`config.mk`:
```
export PLATFORM = asap7
export DESIGN_NAME = fill_cmd_queue
export DESIGN_NICKNAME = d
export VERILOG_FILES = /design/src/rtl/fill_cmd_queue.sv
export SDC_FILE = /design/constraint.sdc
export NUM_CORES = 1
export LEC_CHECK = 0
export CAP_MARGIN = 20
export CELL_PAD_IN_SITES_DETAIL_PLACEMENT = 1
export CELL_PAD_IN_SITES_GLOBAL_PLACEMENT = 2
export CORE_MARGIN = 2.5
export CORE_UTILIZATION = 47
export CORNER = TC
export CTS_BUF_LIST = BUFx4_ASAP7_75t_R BUFx8_ASAP7_75t_R
export DETAILED_ROUTE_END_ITERATION = 10
export DONT_BUFFER_PORTS = 1
export HOLD_SLACK_MARGIN = 5.0
export PLACE_DENSITY_LB_ADDON = 0.1
export RECOVER_POWER = 100
export SLEW_MARGIN = 20
export SYNTH_ARGS = -nofsm -noshare
export SYNTH_HDL_FRONTEND = slang
export SYNTH_SLANG_ARGS = --single-unit
```
`constraint.sdc`:
```
# times in ps, capacitances in fF
create_clock -name i_clk -period 700 [get_ports i_clk]
set_input_delay 175 -clock i_clk [delete_from_list [all_inputs] [get_ports i_clk]]
set_output_delay 175 -clock i_clk [all_outputs]
set_load 0.5 [all_outputs]
```
`src/rtl/fill_cmd_queue.sv`:
```
// Pushbutton-driven command queue: synchronises and debounces an active-low start button and,
// on each debounced press, enqueues {size,vectors} into a show-ahead FIFO.
module fill_cmd_queue #(
  parameter int unsigned DEBOUNCE_CYCLES = 4,
  parameter int unsigned LOG_DEPTH       = 3,
  parameter int unsigned WIDTH           = 6
) (
  input  logic               i_clk,
  input  logic               i_reset,
  input  logic               i_start,
  input  logic [2:0]         i_size,
  input  logic [2:0]         i_vectors,
  input  logic               i_rdreq,
  output logic [WIDTH-1:0]   o_q,
  output logic               o_rdempty,
  output logic               o_wrfull,
  output logic [LOG_DEPTH:0] o_usedw,
  output logic               o_drop,
  output logic [7:0]         o_accepted
);

  localparam int unsigned        Depth   = 2 ** LOG_DEPTH;
  localparam logic [7:0]         CntLast = 8'(DEBOUNCE_CYCLES - 1);
  localparam logic [LOG_DEPTH:0] FullCnt = (LOG_DEPTH + 1)'(Depth);

  logic                 r_s1, r_s2, r_db, r_press;
  logic [7:0]           r_cnt;
  logic [LOG_DEPTH-1:0] r_wptr, r_rptr;
  logic [LOG_DEPTH:0]   r_usedw;
  logic                 r_rdempty, r_wrfull, r_drop;
  logic [7:0]           r_accepted;
  logic [WIDTH-1:0]     r_mem [Depth];

  logic                 w_valid, w_wr, w_rd;
  logic [LOG_DEPTH:0]   w_usedw_nxt;

  // Button is active-low; the synchroniser carries the pressed (high) level.
  always_ff @(posedge i_clk or posedge i_reset) begin
    if (i_reset) begin
      r_s1    <= 1'b0;
      r_s2    <= 1'b0;
      r_db    <= 1'b0;
      r_cnt   <= '0;
      r_press <= 1'b0;
    end else begin
      r_s1    <= ~i_start;
      r_s2    <= r_s1;
      r_press <= 1'b0;
      if (r_s2 == r_db) begin
        r_cnt <= '0;
      end else if (r_cnt == CntLast) begin
        r_db    <= r_s2;
        r_cnt   <= '0;
        r_press <= r_s2;
      end else begin
        r_cnt <= r_cnt + 8'd1;
      end
    end
  end

  // A full queue still accepts a press when the same cycle pops the head.
  assign w_valid = (i_size != 3'd0) && (i_vectors != 3'd0);
  assign w_wr    = r_press && w_valid && (!r_wrfull || i_rdreq);
  assign w_rd    = i_rdreq && !r_rdempty;

  always_comb begin
    w_usedw_nxt = r_usedw;
    if (w_wr && !w_rd) begin
      w_usedw_nxt = r_usedw + 1'b1;
    end else if (w_rd && !w_wr) begin
      w_usedw_nxt = r_usedw - 1'b1;
    end
  end

  always_ff @(posedge i_clk or posedge i_reset) begin
    if (i_reset) begin
      r_wptr     <= '0;
      r_rptr     <= '0;
      r_usedw    <= '0;
      r_rdempty  <= 1'b1;
      r_wrfull   <= 1'b0;
      r_drop     <= 1'b0;
      r_accepted <= '0;
    end else begin
      if (w_wr) begin
        r_wptr     <= r_wptr + LOG_DEPTH'(1);
        r_accepted <= r_accepted + 8'd1;
      end
      if (w_rd) begin
        r_rptr <= r_rptr + LOG_DEPTH'(1);
      end
      r_usedw   <= w_usedw_nxt;
      r_rdempty <= (w_usedw_nxt == '0);
      r_wrfull  <= (w_usedw_nxt == FullCnt);
      r_drop    <= r_press && !w_wr;
    end
  end

  always_ff @(posedge i_clk) begin
    if (w_wr) begin
      r_mem[r_wptr] <= WIDTH'({i_size, i_vectors});
    end
  end

  assign o_q        = r_rdempty ? '0 : r_mem[r_rptr];
  assign o_rdempty  = r_rdempty;
  assign o_wrfull   = r_wrfull;
  assign o_usedw    = r_usedw;
  assign o_drop     = r_drop;
  assign o_accepted = r_accepted;

endmodule

```
==> metrics.md, run 1 <==
| Metric | Value |
|---|---|
| Worst Setup SP | `r_rptr[0]` |
| Buf/Inv on CP | `1` |
| Synth top area share | `25.1%` |
| Synth top area cells | `DFFHQNx1, DFFASRHQNx1, AO21x1` |
| Crit Reg-Reg Endpoint | `r_mem[5][1]` |
| H-tree depth | `3` |
| ANT nets after route | `0` |
| Post-cts resize count | `0` |
| Ant diodes | `0` |
| Ys Warns | `1` |
| Routed WL | `1010 microns` |
| Cell with the most instances after synthesis | `INVx1` |
| First-pass GRT wire length | `1600 microns` |
| Period utilization | `78.2%` |
| GRT overflow | `0` |
| Worst Tran Pin Value | `210 ps` |
| Post-synthesis register bit count | `81` |
| Num ports | `31` |
| Drt first pass iters | `2` |
| DRC errors left | `0` |
| Starting Density | `48.9%` |
| Chip width | `15.9 microns` |
| Fin crit period | `547 ps` |
| CP startpoint kind | `flip-flop` |
| VDD IR max | `2.80 mV` |
| Worst skew pair latency | `64 ps` |
| FF-to-FF Start | `o_wrfull` |
| Via count | `3391` |
| Max clock buf depth | `2` |
| P_leak | `0.0427 uW` |
| WHS Endpoint | `r_s2` |
| Hold Startpoint | `r_s1` |
| Endpoints failing setup | `0` |
| Post-CTS Setup Inserts | `0` |
| Fin. max-slew vios | `0` |
| Max Clock Freq | `1.83 GHz` |
| CTS tree | `built` |
| Drt first-iter violations | `70` |
| Slowest cell on crit path | `BUFx2` |
| FFs w/ async S/R, synth | `40.7%` |
| Crit path largest cell delay | `106 ps` |
| Die Y | `15.9 microns` |
| Most common library cells after synthesis | `INVx1, DFFHQNx1, AO21x1` |
| WP data required | `525 ps` |
| Clock tree sinks | `81` |
| Mean Syn Cell Area | `0.137 sq um` |
| Status | `finished, final reports clean` |
| Synth unique cells | `28` |
| CP Class | `flip-flop to output pin` |
| Synthesized cell area | `55.9 sq um` |
| Setup TNS | `0 ps` |
| Largest net degree at the start of global routing | `49` |
| Dominant cell type by area after synthesis | `DFFHQNx1` |
| Vias in the first global route | `3159` |
| Reg2reg setup slack | `385 ps` |
| Register area share after synthesis | `47.4%` |
| Crit-path leading delay family | `buffers and inverters` |
| Total power | `487 uW` |
| CP arrival | `372 ps` |
| Root buf cell | `BUFx4` |
| Post-detail-place hpwl | `722 microns` |
| Post-synth top flop | `DFFHQNx1` |
| Max-cap viol count | `0` |
| Row count | `39` |
| Global-route total usage across every layer | `4.97%` |
| Clock transition at path regs | `25 ps` |
| Placeable core area | `114 sq um` |
| Hold-fix buffers, CTS | `0` |
| TritonCTS Buffers | `9` |
| Area Overhead vs Synth | `5.90%` |
| Final Skew | `4.74 ps` |
| Hold WC Path Type | `flip-flop to flip-flop` |
| RSZ-0062 raised after global routing | `no` |
| CP Cell Sequence | `BUFx2, NAND2x1, OA211x2, OR3x1, AND3x1` |
| Nets | `439` |
| Number of I/O port buffers | `0` |
| Gpl congestion | `0.547` |
| Hold Vio Cnt, Final | `0` |
| Hold Crit Depth | `1` |
| WL/cell | `1.98 microns` |
| Mapped Cells | `409` |
| Cells on worst reg2reg path | `5` |
| Vias/cell | `6.62` |
| Max-slew headroom | `34.3%` |
| Power Density | `8230 nW/um^2` |
| Share of layout cells above drive strength 1 | `18.2%` |
| CP endpoint kind | `output pin` |
| Critical path fanouts, max | `48` |
| Die area | `253 sq um` |
power breakdown:
group          switching [uW]  internal, uW  total, uW
Clock                    45.5          43.3       88.8
Sequential               40.2           189        229
Combinational            74.4          94.9        169
Total                     160           327        487
layer usage:
layer	wire length (microns)	part of all wire (%)	track usage [%]
M2	439	43	11.5
M3	479	47	9.29
M4	64	6.3	1.62
M5	28	2.8	1.86
M6	0	0	0
M7	0	0	0
cell usage in the layout (no fill, tap or decap), types with 2 or more instances in the layout:
cell / count
OAI21x1: 3
DFFASRHQNx1: 33
BUFx2: 2
XNOR2x2: 13
OA21x2: 9
OR2x2: 3
XOR2x2: 3
OA211x2: 24
INVx1: 50
AND4x1: 12
NAND2x1: 36
AND2x2: 9
TIEHIx1: 33
DFFHQNx1: 48
AND3x1: 14
OR3x1: 23
NOR2x1: 44
OR4x1: 4
AO21x1: 47
NOR3x1: 2
BUFx4: 11
AO22x1: 2
BUFx8: 3
XNOR2x1: 2
state kept, by name (all words and copies together), names as in the netlist, 3 cells and up:
register    flops
r_rptr          3
r_mem          48
o_accepted      8
o_usedw         4
r_cnt           8
r_wptr          3
metrics by stage:
stage / cells / hold WS, ps / worst slack, ps / utilization (%) / instance area [sq um]
2_1_floorplan: 441 / 46.6 / 291 / - / 57.3
6_report: 512 / 46.0 / 153 / 51.8 / 59.2
4_1_cts: 512 / 46.5 / 189 / 51.8 / 59.2
5_1_grt: 512 / 47.5 / 141 / 51.8 / 59.2
3_3_place_gp: 496 / 46.7 / 264 / 50.2 / 57.4
3_5_place_dp: 496 / 47.3 / 262 / 50.2 / 57.4
logic make-up after synthesis:
| family | count (synthesis) | synth area share, % |
|---|---|---|
| flops | 81 | 47.4 |
| buf+inv | 75 | 8.01 |
| xor+xnor | 18 | 5.22 |
| compound gates | 85 | 15.1 |
| other cells | 1 | 0.0783 |
| simple gates | 149 | 24.1 |
layout make-up:
type	instances	area, sq um
timing repair buffer	2	0.146
multi-input combinational	252	24.8
clock inverter	2	0.131
tap	78	2.27
inverter	50	2.19
tie	33	1.44
sequential	81	26.5
fill	755	55.1
clock buffer	14	1.65
how the worst max path moves through the flow:
stage,to,slack (ps),cells past startpoint
5_1_grt,o_q[3],141,5
6_report,o_q[5],153,5
4_1_cts,o_q[3],189,5
3_3_place_gp,o_q[1],264,5
2_1_floorplan,o_accepted[7],291,6
3_5_place_dp,o_q[3],262,5
Power figures use the tool's default switching activity.
==> run 2, diff against run 1 <==
CORE_UTILIZATION = 40   (was 47)
clock period = 502 ps   (was 700 ps; I/O delays follow)
==> run 2 against run 1 <==
Sequential power increased by 38%. Final area about the same. Critical path depth fell by 1. Utilization decreased by 8.5 points. Register-to-register slack worse by 200 ps. Non-clock buffer count did not move. Largest cell class unchanged.
==> metrics.md, run 2 (synthesized netlist as in run 1, its figures left out) <==
| Metric | Value |
|---|---|
| CP arrival | `326 ps` |
| Power share of the clock group | `16.9%` |
| Internal Power | `438 uW` |
| First-pass GRT wire length | `1680 microns` |
| H-tree depth | `3` |
| Num ports | `31` |
| VDD IR max | `3.41 mV` |
| Nets | `439` |
| Setup TNS | `0 ps` |
| Post-route insts no fill | `520` |
| CP startpoint kind | `flip-flop` |
| Hold WC Path Type | `flip-flop to flip-flop` |
| Period utilization | `90.0%` |
| GRT overflow | `0` |
| Status | `finished, final reports clean` |
| Global-route total usage across every layer | `4.73%` |
| Sw Ratio | `34.7%` |
| Post-detail-place hpwl | `786 microns` |
| Crit path largest cell delay | `100 ps` |
| Gpl congestion | `0.539` |
| Vias/cell | `6.53` |
| FF/Latch Area | `26.5 sq um` |
| Ant diodes | `0` |
| Max-cap viol count | `0` |
| Post-route cell area | `59.2 sq um` |
| Slowest cell on crit path | `DFFASRHQNx1` |
| WP data required | `377 ps` |
| Row count | `43` |
| Hold-fix buffers, CTS | `0` |
| Register bank with the most flops | `r_mem` |
| Hold Worst Slack | `46.0 ps` |
| Commonest non-fill, non-tap cells in the layout | `INVx1, DFFHQNx1, AO21x1, NOR2x1, NAND2x1` |
| ANT nets after route | `0` |
| Proportion of power drawn by combinational gates | `35.8%` |
| Root buf cell | `BUFx4` |
| Worst Tran Pin Value | `154 ps` |
| Clock transition at path regs | `27 ps` |
| Part of the power in registers | `47.4%` |
| Placed cells | `504` |
| Via count | `3395` |
| Drt first pass iters | `3` |
| Chip width | `16.8 microns` |
| Die Y | `16.8 microns` |
| Max clock buf depth | `2` |
| Max-slew headroom | `52.0%` |
| Placeable core area | `137 sq um` |
| Share of layout cells above drive strength 1 | `18.2%` |
| Starting Density | `40.9%` |
| Critical path fanouts, max | `15` |
| Commonest non-fill, non-tap cell in the layout | `INVx1` |
| Final Skew | `3.52 ps` |
| Die area | `283 sq um` |
| Fin crit period | `452 ps` |
| DP Area | `57.7 sq um` |
| CP Class | `flip-flop to output pin` |
| WL/cell | `2.09 microns` |
| Vias in the first global route | `3210` |
| Max Clock Freq | `2.21 GHz` |
| Utilization after layout | `43.3%` |
| Post-cts resize count | `0` |
| Drt first-iter violations | `105` |
| DRC errors left | `0` |
| Largest net degree at the start of global routing | `52` |
| RSZ-0062 raised after global routing | `no` |
| Hold Vio Cnt, Final | `0` |
| P_leak | `0.0424 uW` |
| CTS tree | `built` |
| Endpoints failing setup | `0` |
| Worst skew pair latency | `64 ps` |
| FILL cells | `860` |
| Post-CTS Setup Inserts | `0` |
| Max reg flops | `48` |
| Area Overhead vs Synth | `5.92%` |
| CP endpoint kind | `output pin` |
| TritonCTS Buffers | `9` |
| Sw Pwr | `232 uW` |
| Routed WL | `1090 microns` |
| Multi-input gate area | `24.8 sq um` |
| CP Cell Sequence | `INVx1, OA211x2, OR3x1, AND3x1` |
| Power Density | `11300 nW/um^2` |
| Number of I/O port buffers | `0` |
| Fin. max-slew vios | `0` |
| Clock tree sinks | `81` |
## run 2: cell count changes in the layout (fill, tap and decap cells not counted), sizes merged
cell | before | now
INV | 52 | 56
BUF | 16 | 12
## run 2: power groups by stage
stage	Sequential, uW	Combinational, uW	Clock [uW]
after global routing	322	255	121
final	317	240	113
after floorplan	312	234	0
after CTS	318	242	115
after global placement	324	240	0
after detailed placement	325	242	0
## run 2: final timing paths
path / from / to / slack (ps) / cells past startpoint
max: r_rptr[1] / o_q[3] / 50 / 4
min: r_s1 / r_s2 / 46 / 1
max reg2reg: o_wrfull / r_mem[3][4] / 184 / 5
min reg2reg: r_s1 / r_s2 / 46 / 1
max in group asynchronous: i_reset / o_rdempty / 344 / 2
min in group asynchronous: i_reset / o_usedw[3] / 88 / 2
## run 2: routing by layer
layer  up-vias  GRT usage, %  wire length [microns]
M7           -             0                      0
M6           0             0                      0
M5           2          2.12                     43
M4          25          1.90                     79
M3         126          8.84                    493
M2        1894          10.3                    473
M1        1348             -                      -
## run 2: per-stage QoR
stage               total power, uW  setup WS (ps)
finish                          670           50.2
global placement                564            129
floorplan                       546            142
global route                    699           30.7
detailed placement              567            124
CTS                             676           48.9
## run 2: area by class of cell
class                           instances  share of cell area [%]
Multi-Input combinational cell        252                    42.0
Tap cell                               86                    4.24
Timing Repair Buffer                    2                   0.271
Clock buffer                           10                    1.72
Inverter                               50                    3.70
Tie cell                               33                    2.44
Clock inverter                          6                   0.887
Sequential cell                        81                    44.8
## run 2: critical path: cells and delay by family (launching register included)
family / cells / cell delay [ps]
flip-flops: 1 / 100
AO/OA/AOI/OAI: 1 / 55
buffers and inverters: 1 / 53
AND/OR/NAND/NOR: 2 / 51
==> run 3, diff against run 2 <==
ABC_AREA = 1   (was not set)
SETUP_SLACK_MARGIN = 30.0   (was not set)
==> run 3 against run 2 <==
Non-clock buffer count increased by 2. Global-route usage grew 0.060 points. Clock power about the same. Flip-flop and latch count is the same. Critical path depth is 2 higher. Routed wire length increased by 7.1%. Critical path type unchanged. Critical endpoint is now o_q[0].
==> metrics.md, run 3 <==
| Metric | Value |
|---|---|
| Via count | `3619` |
| Number of I/O port buffers | `0` |
| Root buf cell | `BUFx4` |
| Hold Vio Cnt, Final | `0` |
| Crit path largest cell delay | `63 ps` |
| Max clock buf depth | `2` |
| H-tree depth | `3` |
| Worst Tran Pin Value | `177 ps` |
| Die Y | `17.6 microns` |
| Nets | `512` |
| Internal Power | `438 uW` |
| Synth unique cells | `28` |
| Cell with the most instances after synthesis | `INVx1` |
| ANT nets after route | `0` |
| Endpoints failing setup | `0` |
| Status | `finished, final reports clean` |
| Register area share after synthesis | `41.5%` |
| Gpl congestion | `0.550` |
| Power Density | `10800 nW/um^2` |
| Post-synthesis register bit count | `81` |
| Hold-fix buffers, CTS | `0` |
| CTS tree | `built` |
| Most common library cells after synthesis | `INVx1, AO21x1, DFFHQNx1` |
| DRC errors left | `0` |
| Power share of the clock group | `15.2%` |
| Largest net degree at the start of global routing | `25` |
| Vias in the first global route | `3597` |
| Synth top area cells | `DFFHQNx1, DFFASRHQNx1, NAND2x2` |
| FILL cells | `1017` |
| P_leak | `0.0526 uW` |
| Multi-input gate area | `31.0 sq um` |
| Routed length on M2 | `468 microns` |
| Ant diodes | `0` |
| GR Util M4 | `2.29%` |
| Fin crit period | `452 ps` |
| Starting Density | `40.8%` |
| Buf/Inv on CP | `2` |
| Clock transition at path regs | `26 ps` |
| Die area | `311 sq um` |
| Placed cells | `583` |
| Placeable core area | `156 sq um` |
| GR Util M2 | `9.78%` |
| FFs w/ async S/R, synth | `40.7%` |
| Final Skew | `4.11 ps` |
| Register bank with the most flops | `r_mem` |
| Setup TNS | `0 ps` |
| Area Overhead vs Synth | `5.37%` |
| Part of the power in registers | `40.0%` |
| Crit-path leading delay family | `buffers and inverters` |
| Post-detail-place hpwl | `907 microns` |
| Drt first pass iters | `4` |
| Grt M3 use | `9.59%` |
| Commonest non-fill, non-tap cell in the layout | `INVx1` |
| Fin. max-slew vios | `0` |
| TritonCTS Buffers | `9` |
| Proportion of power drawn by combinational gates | `44.7%` |
| CP endpoint kind | `output pin` |
| WL M4 | `87 microns` |
| Post-route insts no fill | `599` |
| CP Cell Sequence | `INVx1, BUFx2, AO21x1, AO21x1, AO21x1, AOI21x1` |
| Synth top area share | `21.9%` |
| Max reg flops | `48` |
| Dominant cell type by area after synthesis | `DFFHQNx1` |
| Share of layout cells above drive strength 1 | `19.1%` |
| Hold WC Path Type | `input port to flip-flop` |
| RSZ-0062 raised after global routing | `no` |
| CP arrival | `326 ps` |
| Reg2reg setup slack | `105 ps` |
| Mapped Cells | `469` |
| WL/cell | `1.95 microns` |
| Sw Pwr | `287 uW` |
| Max-slew headroom | `44.7%` |
| Num ports | `31` |
| GRT overflow | `0` |
| Max Clock Freq | `2.21 GHz` |
| Post-cts resize count | `0` |
| Drt first-iter violations | `70` |
| WP data required | `377 ps` |
| Ys Warns | `1` |
| Mean Syn Cell Area | `0.136 sq um` |
| Chip width | `17.6 microns` |
| Post-CTS Setup Inserts | `0` |
| Clock tree sinks | `81` |
| Commonest non-fill, non-tap cells in the layout | `INVx1, AO21x1, DFFHQNx1, OAI21x1, NAND2x1` |
| Routed WL | `1170 microns` |
| VDD IR max | `2.19 mV` |
| WL M3 | `573 microns` |
| Row count | `46` |
| FF/Latch Area | `26.5 sq um` |
| Vias/cell | `6.04` |
| CP Class | `flip-flop to output pin` |
| Worst skew pair latency | `65 ps` |
| Post-synth top flop | `DFFHQNx1` |
| Synthesized cell area | `63.8 sq um` |
| Crit path top cell by count | `AO21x1` |
| CP startpoint kind | `flip-flop` |
| Gr busiest metal | `M2` |
| Slowest cell on crit path | `DFFASRHQNx1` |
| Period utilization | `90.0%` |
| Global-route total usage across every layer | `4.79%` |
| Critical path fanouts, max | `14` |
| Sw Ratio | `39.6%` |
| Max-cap viol count | `0` |
| First-pass GRT wire length | `1840 microns` |
## run 3: cell types whose count changed after synthesis, sizes merged, moves of 15 or more
cell,before,now
NAND2,36,78
AO21,47,65
OR3,23,7
OAI21,3,43
INV,50,86
OA211,24,1
NOR2,44,29
## run 3: layer usage
layer / vias up / share of wire, %
M6: 0 / 0
M5: 0 / 3.2
M7: - / 0
M1: 1504 / -
M2: 2004 / 40
M3: 89 / 49
M4: 22 / 7.5
## run 3: layout make-up
type / count / area share [%]
multi-input combinational: 287 / 46.0
tie: 33 / 2.15
inverter: 86 / 5.72
timing repair buffer: 4 / 0.477
clock buffer: 9 / 1.37
clock inverter: 7 / 0.846
sequential: 81 / 39.4
tap: 92 / 3.99
## run 3: kinds of logic after synthesis
family,share of synthesized area [%]
buffers and inverters,9.30
flip-flops,41.5
XOR/XNOR,4.52
AO/OA/AOI/OAI,22.1
AND/OR/NAND/NOR,22.5
other,0.0685
## run 3: power by group through the flow
| stage | Sequential (uW) | Clock [uW] | Combinational, uW |
|---|---|---|---|
| floorplan | 297 | 0 | 293 |
| global placement | 298 | 0 | 331 |
| detailed placement | 299 | 0 | 333 |
| CTS | 292 | 114 | 334 |
| global route | 295 | 120 | 346 |
| finish | 290 | 111 | 325 |
## run 3: final timing paths
check / start / end / depth (start not counted)
setup / recovery: r_rptr[0] / o_q[0] / 6
hold / removal: i_start / r_s1 / 1
min in group asynchronous: i_reset / o_accepted[4] / 1
hold reg to reg: r_s1 / r_s2 / 1
setup reg to reg: o_wrfull / r_mem[3][3] / 8
max in group asynchronous: i_reset / r_rptr[1] / 2
## run 3: through the flow
step / cell area [sq um] / worst slack [ps] / hold WS (ps) / utilization, % / total power, uW
5_1_grt: 67.2 / 31.0 / 40.1 / 43.0 / 761
3_5_place_dp: 66.2 / 108 / 47.8 / 42.3 / 633
3_3_place_gp: 66.2 / 112 / 47.1 / 42.3 / 629
4_1_cts: 67.7 / 52.8 / 42.9 / 43.3 / 739
6_report: 67.2 / 50.2 / 45.8 / 43.0 / 726
2_1_floorplan: 65.2 / 158 / 46.6 / - / 589
